### src/rtl/spi_rx_readout_arbiter.sv
// Round-robin burst arbiter merging N_CH show-ahead receiver FIFOs
// into a single show-ahead output word register.
module spi_rx_readout_arbiter #(
    parameter int N_CH      = 4,
    parameter int MAX_BURST = 16
) (
    input  logic              BUS_CLK,
    input  logic              BUS_RST,
    input  logic [N_CH-1:0]   CH_EN,
    input  logic [N_CH-1:0]   IN_EMPTY,
    input  logic [32*N_CH-1:0] IN_DATA,
    output logic [N_CH-1:0]   IN_READ,
    input  logic              FIFO_READ,
    output logic              FIFO_EMPTY,
    output logic [31:0]       FIFO_DATA,
    output logic [3:0]        GRANT_ID,
    output logic              BUSY
);

    typedef enum logic {
        IDLE,
        GRANT
    } state_t;

    state_t      state;
    state_t      state_n;
    logic [3:0]  grant_n;
    logic [7:0]  burst_cnt;
    logic [7:0]  burst_n;
    logic        out_valid;
    logic        load_ok;
    logic        pop;
    logic        last_word;
    logic        hit;
    logic [3:0]  hit_id;
    logic [4:0]  cand;
    logic [15:0] avail;
    logic [31:0] ch_data [16];

    // Pad to 16 lanes so a 4-bit channel index is always in range
    assign avail = 16'(CH_EN & ~IN_EMPTY);

    for (genvar i = 0; i < 16; i++) begin : g_lane
        if (i < N_CH) begin : g_on
            assign ch_data[i] = IN_DATA[32*i +: 32];
        end else begin : g_off
            assign ch_data[i] = '0;
        end
    end

    // First ready channel after the last grant, wrapping modulo N_CH
    always_comb begin
        hit    = 1'b0;
        hit_id = GRANT_ID;
        cand   = '0;
        for (int k = 1; k <= N_CH; k++) begin
            cand = {1'b0, GRANT_ID} + 5'(k);
            if (cand >= 5'(N_CH)) begin
                cand = cand - 5'(N_CH);
            end
            if (!hit && avail[cand[3:0]]) begin
                hit    = 1'b1;
                hit_id = cand[3:0];
            end
        end
    end

    assign load_ok   = !out_valid || FIFO_READ;
    assign pop       = (state == GRANT) && load_ok && avail[GRANT_ID];
    assign last_word = pop && (burst_cnt == 8'(MAX_BURST - 1));

    always_comb begin
        IN_READ = '0;
        for (int i = 0; i < N_CH; i++) begin
            IN_READ[i] = pop && (GRANT_ID == 4'(i));
        end
    end

    always_comb begin
        state_n = state;
        grant_n = GRANT_ID;
        burst_n = burst_cnt;
        unique case (state)
            IDLE: begin
                if (hit) begin
                    grant_n = hit_id;
                    burst_n = '0;
                    state_n = GRANT;
                end
            end
            GRANT: begin
                if (pop) begin
                    burst_n = burst_cnt + 8'd1;
                end
                // A stalled output never ends the grant; only source loss or burst end
                if (!avail[GRANT_ID] || last_word) begin
                    state_n = IDLE;
                end
            end
        endcase
    end

    always_ff @(posedge BUS_CLK or posedge BUS_RST) begin
        if (BUS_RST) begin
            state     <= IDLE;
            GRANT_ID  <= 4'(N_CH - 1);
            burst_cnt <= '0;
        end else begin
            state     <= state_n;
            GRANT_ID  <= grant_n;
            burst_cnt <= burst_n;
        end
    end

    always_ff @(posedge BUS_CLK or posedge BUS_RST) begin
        if (BUS_RST) begin
            out_valid <= 1'b0;
            FIFO_DATA <= '0;
        end else if (pop) begin
            out_valid <= 1'b1;
            FIFO_DATA <= ch_data[GRANT_ID];
        end else if (FIFO_READ) begin
            out_valid <= 1'b0;
        end
    end

    assign FIFO_EMPTY = !out_valid;
    assign BUSY       = (state == GRANT);

endmodule
### config.mk
export PLATFORM = asap7
export DESIGN_NAME = spi_rx_readout_arbiter
export DESIGN_NICKNAME = d
export VERILOG_FILES = /design/src/rtl/spi_rx_readout_arbiter.sv
export SDC_FILE = /design/constraint.sdc
export NUM_CORES = 1
export LEC_CHECK = 0
export BUFFER_PORTS_ARGS = -buffer_cell BUFx3_ASAP7_75t_R
export CAP_MARGIN = 20
export CORE_MARGIN = 1
export CORE_UTILIZATION = 30
export CORNER = WC
export CTS_BUF_LIST = BUFx2_ASAP7_75t_R BUFx4_ASAP7_75t_R BUFx8_ASAP7_75t_R
export CTS_CLUSTER_SIZE = 20
export DETAILED_ROUTE_END_ITERATION = 12
export GPL_TIMING_DRIVEN = 0
export HOLD_SLACK_MARGIN = 15.0
export RECOVER_POWER = 100
export SYNTH_ARGS = -nofsm -noshare
export SYNTH_HDL_FRONTEND = slang
export SYNTH_SLANG_ARGS = --single-unit
### constraint.sdc
# times in ps, capacitances in fF
create_clock -name BUS_CLK -period 448 [get_ports BUS_CLK]
set_clock_uncertainty 5 [all_clocks]
set_input_delay 22.4 -clock BUS_CLK [delete_from_list [all_inputs] [get_ports BUS_CLK]]
set_output_delay 22.4 -clock BUS_CLK [all_outputs]
set_load 10 [all_outputs]
==> impl_results.md, run 1 <==
* Run status: complete, but fails checks
* Failing checks: setup timing
* Worst setup SP type: flip-flop
* I/O pin count at 181
* Multi-input gate area at 30.3 um2
* Slew @ Worst Pin at 137 ps
* Die Width at 15.5 um
* Tmin final at 540 ps
* Final hold violations at 0
* Worst Path Buf+Inv at 6
* Max incr delay on CP at 98 ps
* First-pass GRT wire length at 2900 um
* Cell taking the most area after synthesis: DFFASRHQNx1
* Post-synth top cells: 100 x INVx1, 57 x OA211x2, 51 x NAND2x1, 46 x DFFASRHQNx1, 37 x AO21x1
* Tcrit/Tclk final at 121%
* Fillers at 942
* Clock Tree Buf Depth at 2
* Die Footprint at 240 um2
* Synth warn at 1
* Reg2reg end: burst_cnt[7]$_DFFE_PP0P_
* Final setup fails at 49
* Reg2Reg Setup Slack at -92 ps
* Clk slew on worst S/H paths at 41 ps
* CP arrival at 618 ps
* Final Max Slew Viols at 0
* Post-synth ARST share at 100%
* Post-Syn Instances at 480
* Ant. Diodes at 0
* Vias in the first global route at 5819
* Routed M4 length at 237 um
* Post-Route WL at 1860 um
* Final worst slack at -92.4 ps
* Top cell type's share of synthesized area at 32.0%
* Type of the worst min-delay path: in2reg
* Most instantiated library cell after synthesis: INVx1
* Reg-to-Reg Start: GRANT_ID[0]$_DFFE_PP1P_
* Critical Path RT at 526 ps
* Residual DRC count at 0
* RePlAce Congestion at 0.576
* Hold EP: FIFO_DATA[18]$_DFFE_PP0P_
* Peak supply drop at 1.04 mV
* CTS H-tree depth at 2
* FF+latch area at 17.4 um2
* Critical Path Fanout Max at 6
* WL M3 at 853 um
* FP Rows at 49
* Sequential share of the synthesized area at 32.0%
* DR vias at 5844
* Dpl hpwl at 1370 um
* Worst-Skew Late Latency at 85 ps
* WL/cell at 1.98 um
* Via density at 6.22
* Crit-path cells: BUFx6f, INVx4, BUFx12f, AND3x1, OR3x2, NAND3x2, BUFx2, BUFx6f, OR4x1, OR3x1, AO32x1, BUFx3
* Most area-consuming cells after synthesis: DFFASRHQNx1 32%, OA211x2 12%, NAND2x1 8.2%
* PD cells at 2080 nW/um2
* Area growth from synthesis to layout at 60.1%
* Clock root buffer master: BUFx4
* Inst Count DP at 805
* Reg2Reg Depth at 12
* Worst hold start: IN_DATA[82]
* WS Path Type: reg2reg
* CTS tree: done
* Syn avg cell area at 0.114 um2
* Fmax at 1.85 GHz
* Final net count at 980
* Critical Path End Type: flip-flop
* Clock sinks at 46
* M2 WL at 645 um
* Pre-CTS setup slack at -87.8 ps
* Post-route ant nets at 0
* #FFs+latches synth at 46
* Router iterations before antenna repair at 4
* Top_reg_cell synth: DFFASRHQNx1
* Port Buf Inserts at 180
* Critical path's slowest cell: DFFASRHQNx1
* Leakage at 1220 nW
* Die Y at 15.5 um
* CP most frequent cell: BUFx6f
* Cell Area, Synth at 54.5 um2
* Initial core utilization at 30.7%
* Layout cell share with drive strength beyond 1 at 55.6%
* GR Util All Layers at 9.40%
* Cts bufs inserted at 5
* Core outline area at 178 um2
* Synth unique cells at 30
* Final cell count without fillers at 940
* Max-Cap Viols at 0
* Largest net degree at the start of global routing at 20
* Relative slew slack at 57.2%
* WHS Path Cells at 4
* Unrepaired setup endpoints after global routing: yes
* Delay-heaviest family, CP: simple AND/OR/NAND/NOR gates
* Number of DRC markers in iteration 0 at 126
* GRT overflow at 0
-- stage by stage --
stage | util [%] | instance area [um2] | total power, mW | hold WS [ps] | setup TNS, ps
finish | 49.1 | 87.3 | 0.181 | 28.8 | -2243
global route | 49.1 | 87.3 | 0.187 | 27.3 | -2794
CTS | 48.9 | 87.0 | 0.182 | 27.6 | -1953
detailed placement | 43.0 | 76.5 | 0.116 | 44.0 | -2435
global placement | 42.7 | 76.0 | 0.115 | 62.2 | -2254
floorplan | - | 57.4 | 0.0906 | 37.2 | -437
-- repair_timing --
action                                  CTS  global route
hold endpoints to repair                 52             0
endpoints found under the setup margin   48            50
resized for setup                        21            20
pin swaps                                 6            11
gates cloned                              0             0
setup buffers                            17             7
hold buffers                            103             0
-- how the worst max path moves through the flow --
stage / startpoint / to / slack [ps] / depth (start not counted)
final: GRANT_ID[0]$_DFFE_PP1P_ / burst_cnt[7]$_DFFE_PP0P_ / -92 / 12
after global routing: GRANT_ID[0]$_DFFE_PP1P_ / burst_cnt[7]$_DFFE_PP0P_ / -103 / 12
after CTS: GRANT_ID[0]$_DFFE_PP1P_ / IN_READ[1] / -88 / 10
after detailed placement: GRANT_ID[0]$_DFFE_PP1P_ / IN_READ[1] / -88 / 10
after global placement: GRANT_ID[0]$_DFFE_PP1P_ / IN_READ[1] / -88 / 10
after floorplan: out_valid$_DFFE_PP0P_ / burst_cnt[7]$_DFFE_PP0P_ / -41 / 7
-- flip-flops by register name, summed over array words and instances, names as in the netlist --
| name | count |
|---|---|
| GRANT_ID | 4 |
| FIFO_DATA | 32 |
| BUSY | 1 |
| burst_cnt | 8 |
| out_valid | 1 |
-- area by class of cell --
| type | count | share of cell area (%) |
|---|---|---|
| tie | 46 | 2.30 |
| clock buffer | 6 | 0.785 |
| tap | 98 | 3.27 |
| buffer | 38 | 4.49 |
| clock inverter | 2 | 0.167 |
| multi-input combinational | 294 | 34.7 |
| inverter | 101 | 5.11 |
| sequential | 46 | 20.0 |
| timing repair buffer | 309 | 29.2 |
-- routing by layer --
layer  track usage, %  vias to the layer above  part of all wire, %
M4               4.04                      118                   13
M7                  0                        -                    0
M6                  0                        0                    0
M1                  -                     2269                    -
M3               18.3                      461                   46
M2               19.7                     2996                   35
M5               4.01                        0                  6.7
-- report_power, final --
part	total (mW)	internal (mW)	switching [mW]
combinational	0.0501	0.0325	0.0166
clock	0.0559	0.0232	0.0327
sequential	0.0753	0.0752	0.00000000000000000232
total	0.181	0.131	0.0493
-- cells in the final DEF, fill, tap and decap left out, drive strengths merged, types with 3 or more instances in the layout --
cell,synthesis,routed
OA21,7,7
AND3,14,14
OA211,57,57
AO21,37,37
INV,101,103
OR3,7,7
AOI21,3,3
AND2,23,23
TIEHI,1,46
NOR2,11,11
BUF,38,353
NAND2,51,51
DFFASRHQN,46,46
AND4,7,7
OR2,13,13
OAI21,27,27
OR4,27,27
-- cell families after synthesis --
group	Yosys count	share of synthesized area, %
xor gates and xnor gates	2	0.588
and+or+nand+nor	158	27.1
DFF	46	32.0
other	1	0.0802
buffers and inverters	139	13.8
AOI/OAI and AO/OA	134	26.5
-- tightest hold or removal path, delay by kind of cell --
kind / cells / cell delay, ps
AO/OA/AOI/OAI: 3 / 104
buffers and inverters: 1 / 21
(Power assumes the default switching activity.)
==> run 2: changes to the inputs <==
--- a/config.mk
+++ b/config.mk
@@ -5,14 +5,14 @@
 export SDC_FILE = /design/constraint.sdc
 export NUM_CORES = 1
 export LEC_CHECK = 0
-export BUFFER_PORTS_ARGS = -buffer_cell BUFx3_ASAP7_75t_R
 export CAP_MARGIN = 20
-export CORE_MARGIN = 1
+export CORE_MARGIN = 3
 export CORE_UTILIZATION = 30
 export CORNER = WC
 export CTS_BUF_LIST = BUFx2_ASAP7_75t_R BUFx4_ASAP7_75t_R BUFx8_ASAP7_75t_R
 export CTS_CLUSTER_SIZE = 20
 export DETAILED_ROUTE_END_ITERATION = 12
+export DONT_BUFFER_PORTS = 1
 export GPL_TIMING_DRIVEN = 0
 export HOLD_SLACK_MARGIN = 15.0
 export RECOVER_POWER = 100
==> run 2 against run 1 <==
  * The flow still finishes with violations (setup timing)
  * Non-clock buffer count is 90 lower
  * Core utilization is 5.4 points lower
  * Via count shrank 2.5%
  * Clock power is 12% lower
  * Register-to-register slack better by 14 ps
  * Worst hold slack got worse by 14 ps
  * First-iteration DRC count increased by 45%
  * Critical path type is now reg2out
==> impl_results.md, run 2 (synthesis results as in run 1) <==
* Run status: complete, but fails checks
* GR Util All Layers at 6.49% (-2.9 points)
* Via density at 6.71 (+7.9%)
* Largest registers: FIFO_DATA (32), burst_cnt (8), GRANT_ID (4)
* Worst-Skew Late Latency at 84 ps (-2 ps)
* CTS tree: done
* Fillers at 845 (-10%)
* Leakage at 993 nW (-18%)
* Worst setup path end: IN_READ[0]
* Reg2Reg Setup Slack at -78 ps (+14 ps)
* Cts bufs inserted at 5 (unchanged)
* Slew @ Worst Pin at 181 ps (+44.4 ps)
* Unrepaired setup endpoints after global routing: yes
* Critical Path RT at 421 ps (-105 ps)
* Critical Path Fanout Max at 4 (-2)
* Critical path origin: out_valid$_DFFE_PP0P_
* Post-route ant nets at 0 (unchanged)
* Reg-to-Reg Start: out_valid$_DFFE_PP0P_
* Die Width at 19.5 um (+26%)
* Inst Count DP at 625 (-22%)
* Critical Path End Type: output port
* CP arrival at 500 ps (-119 ps)
* RePlAce Congestion at 0.565 (-1.9%)
* Clock sinks at 46 (unchanged)
* Vias in the first global route at 5136 (-12%)
* Tcrit/Tclk final at 118% (-2.9 points)
* Max reg flops at 32 (unchanged)
* Clk slew on worst S/H paths at 38 ps (-2 ps)
* Reg2Reg Depth at 8 (-4)
* Ant. Diodes at 0 (unchanged)
* Type of the worst min-delay path: in2reg
* Max-Cap Viols at 0 (unchanged)
* Core outline area at 178 um2 (unchanged)
* Port Buf Inserts at 0 (-100%)
* Peak supply drop at 1.05 mV (+0.78%)
* Router iterations before antenna repair at 4 (unchanged)
* Largest net degree at the start of global routing at 20 (unchanged)
* First-pass GRT wire length at 3050 um (+5.2%)
* Failing checks: setup timing
* WS Path Type: reg2out
* Fmax at 1.90 GHz (+2.5%)
* FP Rows at 49 (unchanged)
* Initial core utilization at 30.7% (unchanged)
* Final worst slack at -79.2 ps (+13.1 ps)
* GRT overflow at 0 (unchanged)
* Die Footprint at 380 um2 (+58%)
* Dpl hpwl at 1650 um (+20%)
* Pre-CTS setup slack at -70.4 ps (+17.4 ps)
* Final cell count without fillers at 849 (-9.7%)
* Die Y at 19.5 um (+26%)
* Tmin final at 527 ps (-13.1 ps)
* CTS H-tree depth at 2 (unchanged)
* Post-Route WL at 2280 um (+23%)
* Final hold violations at 0 (unchanged)
* Layout cell share with drive strength beyond 1 at 50.1% (-5.5 points)
* Worst setup SP type: flip-flop
* DR vias at 5695 (-2.5%)
* Most common cell after layout, fill and taps aside: BUFx2
* Clock Tree Buf Depth at 2 (unchanged)
* Final Max Slew Viols at 0 (unchanged)
* Commonest cells after routing, fill and taps aside: 231 x BUFx2, 99 x INVx1, 57 x OA211x2
* Relative slew slack at 43.3% (-14 points)
* I/O pin count at 181 (unchanged)
* Final net count at 890 (-9.2%)
* Reg2reg end: burst_cnt[7]$_DFFE_PP0P_
* Clock root buffer master: BUFx4
* PD cells at 2100 nW/um2 (+1.1%)
* WL/cell at 2.69 um (+36%)
* Most flops, register: FIFO_DATA
* Number of DRC markers in iteration 0 at 183 (+45%)
* Residual DRC count at 0 (unchanged)
* Area growth from synthesis to layout at 42.7%
* Final setup fails at 48 (-2.0%)
==> run 2: cell types whose count changed in the layout (fill, tap and decap cells not counted), moves of 2 or more <==
cell	previous run	this run
NOR2x2	5	2
BUFx3	149	15
NOR2x1	6	9
INVx3	2	0
BUFx2	179	231
BUFx12f	6	2
BUFx4f	3	1
==> run 2: metal layers <==
layer	wire (um)	vias to the layer above	track usage [%]	part of all wire, %
M1	-	2088	-	-
M2	702	2958	11.3	31
M3	951	527	11.3	42
M4	398	122	5.78	17
M5	230	0	4.02	10
M6	0	0	0	0
M7	0	-	0	0
==> run 2: timing repair <==
item                                    4_1_cts  5_1_grt
hold buffers                                132       62
resized for setup                            21        8
cloned                                        0        0
endpoints found under the setup margin       48       49
pin swaps                                    17       11
setup buffers                                21        3
endpoints found under the hold margin        65       24
==> run 2: worst min-delay path by stage <==
stage                     slack (ps)        start  cells after the start                        end
after floorplan                   37    FIFO_READ                      2      out_valid$_DFFE_PP0P_
after global placement            44    FIFO_READ                      2      out_valid$_DFFE_PP0P_
after detailed placement          25      BUS_RST                      1  FIFO_DATA[22]$_DFFE_PP0P_
after CTS                        -17   IN_DATA[4]                      4   FIFO_DATA[4]$_DFFE_PP0P_
after global routing              13  IN_DATA[27]                      5  FIFO_DATA[27]$_DFFE_PP0P_
final                             15  IN_DATA[27]                      5  FIFO_DATA[27]$_DFFE_PP0P_
==> run 2: layout make-up <==
type / instances / area [um2] / share of cell area [%]
Inverter: 101 / 4.48 / 5.75
Tap cell: 98 / 2.86 / 3.67
Timing Repair Buffer: 219 / 16.4 / 21.1
Sequential cell: 46 / 17.4 / 22.4
Multi-Input combinational cell: 294 / 30.3 / 38.9
Clock buffer: 7 / 0.656 / 0.843
Buffer: 38 / 3.67 / 4.72
Tie cell: 46 / 2.01 / 2.59
==> run 2: report_power, final <==
part / switching [mW] / leakage (nW) / internal (mW) / total (mW)
logic: 0.0154 / 852 / 0.0228 / 0.0390
registers: 0.0000000000000000218 / 131 / 0.0753 / 0.0754
clock network: 0.0297 / 10.1 / 0.0192 / 0.0490
total: 0.0451 / 993 / 0.117 / 0.163
==> run 2: metrics by stage <==
stage	utilization, %	setup TNS, ps	hold WS [ps]	area [um2]	power (mW)
2_1_floorplan	-	-437	37.2	57.4	0.0906
3_3_place_gp	33.9	-2126	44.5	60.3	0.0920
3_5_place_dp	34.1	-2185	24.9	60.7	0.0927
4_1_cts	41.2	-2242	-16.5	73.3	0.156
5_1_grt	43.7	-2536	13.1	77.8	0.168
6_report	43.7	-1930	15.2	77.8	0.163
==> run 2: critical path, cell delays in order (launching register included) <==
cell         delay [ps]
DFFASRHQNx1         164
OR2x2                67
AND2x4               35
NAND3x2              24
NOR2x2               32
BUFx6f               34
AND3x4               55
==> run 3: changes to the inputs <==
--- a/config.mk
+++ b/config.mk
@@ -6,7 +6,7 @@
 export NUM_CORES = 1
 export LEC_CHECK = 0
 export CAP_MARGIN = 20
-export CORE_MARGIN = 3
+export CORE_MARGIN = 1
 export CORE_UTILIZATION = 30
 export CORNER = WC
 export CTS_BUF_LIST = BUFx2_ASAP7_75t_R BUFx4_ASAP7_75t_R BUFx8_ASAP7_75t_R
==> run 3 against run 2 <==
  * The flow still finishes with violations (setup timing)
  * Sequential power hardly changed
  * Routed wire length is 12% lower
  * Critical endpoint unchanged
  * Critical path depth stayed put
==> impl_results.md, run 3 (synthesis results as in run 1) <==
* M2 Use GR at 18.9% (+7.6 points)
* GRT overflow at 0 (unchanged)
* Leakage at 1020 nW (+2.7%)
* Largest net degree at the start of global routing at 18 (-10%)
* Initial core utilization at 30.7% (unchanged)
* Max incr delay on CP at 164 ps (about the same)
* First-pass GRT wire length at 2710 um (-11%)
* Final Max Slew Viols at 0 (unchanged)
* Crit-path cells: OR2x2, AND2x4, NAND3x2, NOR2x2, BUFx6f, AND3x4
* Dpl hpwl at 1300 um (-21%)
* Die Width at 15.5 um (-21%)
* CTS H-tree depth at 2 (unchanged)
* Max reg flops at 32 (unchanged)
* Type of the worst min-delay path: in2async
* Max-Cap Viols at 0 (unchanged)
* Tcrit/Tclk final at 118% (about the same)
* Largest registers: FIFO_DATA (32), burst_cnt (8), GRANT_ID (4)
* I/O pin count at 181 (unchanged)
* Area growth from synthesis to layout at 45.4%
* Clk slew on worst S/H paths at 44 ps (+5 ps)
* Pre-CTS setup slack at -73.3 ps (-2.89 ps)
* GR Util All Layers at 8.92% (+2.4 points)
* Post-Route WL at 2000 um (-12%)
* CP arrival at 500 ps (about the same)
* Critical Path RT at 421 ps (about the same)
* Final setup fails at 49 (+2.1%)
* Ant. Diodes at 0 (unchanged)
* Worst-Skew Late Latency at 86 ps (+3 ps)
* Port Buf Inserts at 0 (unchanged)
* Critical Path End Type: output port
* Cts bufs inserted at 5 (unchanged)
* DR vias at 5883 (+3.3%)
* Worst setup SP type: flip-flop
* Peak supply drop at 0.935 mV (-11%)
* Clock Tree Buf Depth at 2 (unchanged)
* Unrepaired setup endpoints after global routing: yes
* CTS tree: done
* FF+latch area at 17.4 um2 (unchanged)
* Final net count at 907 (+1.9%)
* Commonest cells after routing, fill and taps aside: 245 x BUFx2, 100 x INVx1, 57 x OA211x2
* Number of DRC markers in iteration 0 at 156 (-15%)
* Failing checks: setup timing
* Via density at 6.79 (+1.2%)
* Clock sinks at 46 (unchanged)
* Fillers at 858 (+1.5%)
* Layout cell share with drive strength beyond 1 at 51.0% (+0.91 points)
* Final hold violations at 0 (unchanged)
* Most common cell after layout, fill and taps aside: BUFx2
* FP Rows at 49 (unchanged)
* Fmax at 1.90 GHz (about the same)
* Core outline area at 178 um2 (unchanged)
* Critical Path Fanout Max at 3 (-1)
* Post-route ant nets at 0 (unchanged)
* Multi-input gate area at 30.2 um2 (-0.19%)
* Busiest layer in global routing: M2
* Run status: complete, but fails checks
* Vias in the first global route at 5216 (+1.6%)
* Most flops, register: FIFO_DATA
* Worst Hold Slack at 27.8 ps (+12.6 ps)
* M3 Usage GRT at 17.1% (+5.8 points)
* Critical path's slowest cell: DFFASRHQNx1
* Clock root buffer master: BUFx4
* Tmin final at 528 ps (+0.286 ps)
* Residual DRC count at 0 (unchanged)
* Slew @ Worst Pin at 177 ps (-4.35 ps)
* Final worst slack at -79.5 ps (-0.286 ps)
* M4 usage at 3.99% (-1.8 points)
* Die Footprint at 240 um2 (-37%)
* Die Y at 15.5 um (-21%)
* PD cells at 2290 nW/um2 (+9.3%)
* Router iterations before antenna repair at 4 (unchanged)
* WL/cell at 2.31 um (-14%)
* RePlAce Congestion at 0.574 (+1.5%)
* Relative slew slack at 44.7% (+1.4 points)
* WS Path Type: reg2out
==> run 3: final cells by class <==
type / instances / area share (%)
Sequential cell: 46 / 22.0
Inverter: 101 / 5.62
Tap cell: 98 / 3.60
Tie cell: 46 / 2.54
Buffer: 38 / 4.50
Clock buffer: 8 / 1.31
Timing Repair Buffer: 236 / 22.4
Multi-Input combinational cell: 294 / 38.1
==> run 3: repair_timing <==
item                                    4_1_cts  5_1_grt
resized for setup                            14       13
setup buffers                                12       12
hold buffers                                130       78
gates cloned                                  2        0
hold endpoints to repair                     62       24
endpoints found under the setup margin       48       49
pin swaps                                     7       11
==> run 3: critical path, delay by kind of cell, from the launching register on <==
kind | cells | cell delay (ps)
buffers and inverters | 1 | 33
flip-flops | 1 | 164
AND/OR/NAND/NOR | 5 | 214
==> run 3: metrics by stage <==
step	std cells	power, mW	utilization, %	instance area (um2)	setup TNS, ps
after floorplan	525	0.0906	-	57.4	-437
after global placement	623	0.0919	33.9	60.3	-2143
after detailed placement	625	0.0926	34.1	60.7	-2203
after CTS	777	0.173	40.9	72.7	-2363
after global routing	867	0.188	44.6	79.3	-3211
final	867	0.182	44.6	79.3	-2635
==> run 3: power by group <==
group / switching [mW] / internal, mW
logic: 0.0160 / 0.0240
registers: 0.0000000000000000212 / 0.0752
clock network: 0.0324 / 0.0334
total: 0.0484 / 0.133
==> run 3: worst paths after layout <==
check,slack (ps),end,cells past startpoint,start
min,28,FIFO_DATA[24]$_DFFE_PP0P_,5,BUS_RST
max reg2reg,-77,burst_cnt[5]$_DFFE_PP0P_,8,out_valid$_DFFE_PP0P_
min reg2reg,77,FIFO_DATA[14]$_DFFE_PP0P_,1,FIFO_DATA[14]$_DFFE_PP0P_
max,-80,IN_READ[0],6,out_valid$_DFFE_PP0P_
max in group asynchronous,237,burst_cnt[2]$_DFFE_PP0P_,7,BUS_RST
min in group BUS_CLK,28,FIFO_DATA[27]$_DFFE_PP0P_,6,IN_DATA[123]
==> run 3: routing by layer <==
metal | wire (um) | vias to the layer above | share of wire (%)
M1 | - | 2123 | -
M5 | 136 | 0 | 6.8
M2 | 670 | 3040 | 33
M3 | 940 | 585 | 47
M7 | 0 | - | 0
M4 | 256 | 135 | 13
M6 | 0 | 0 | 0
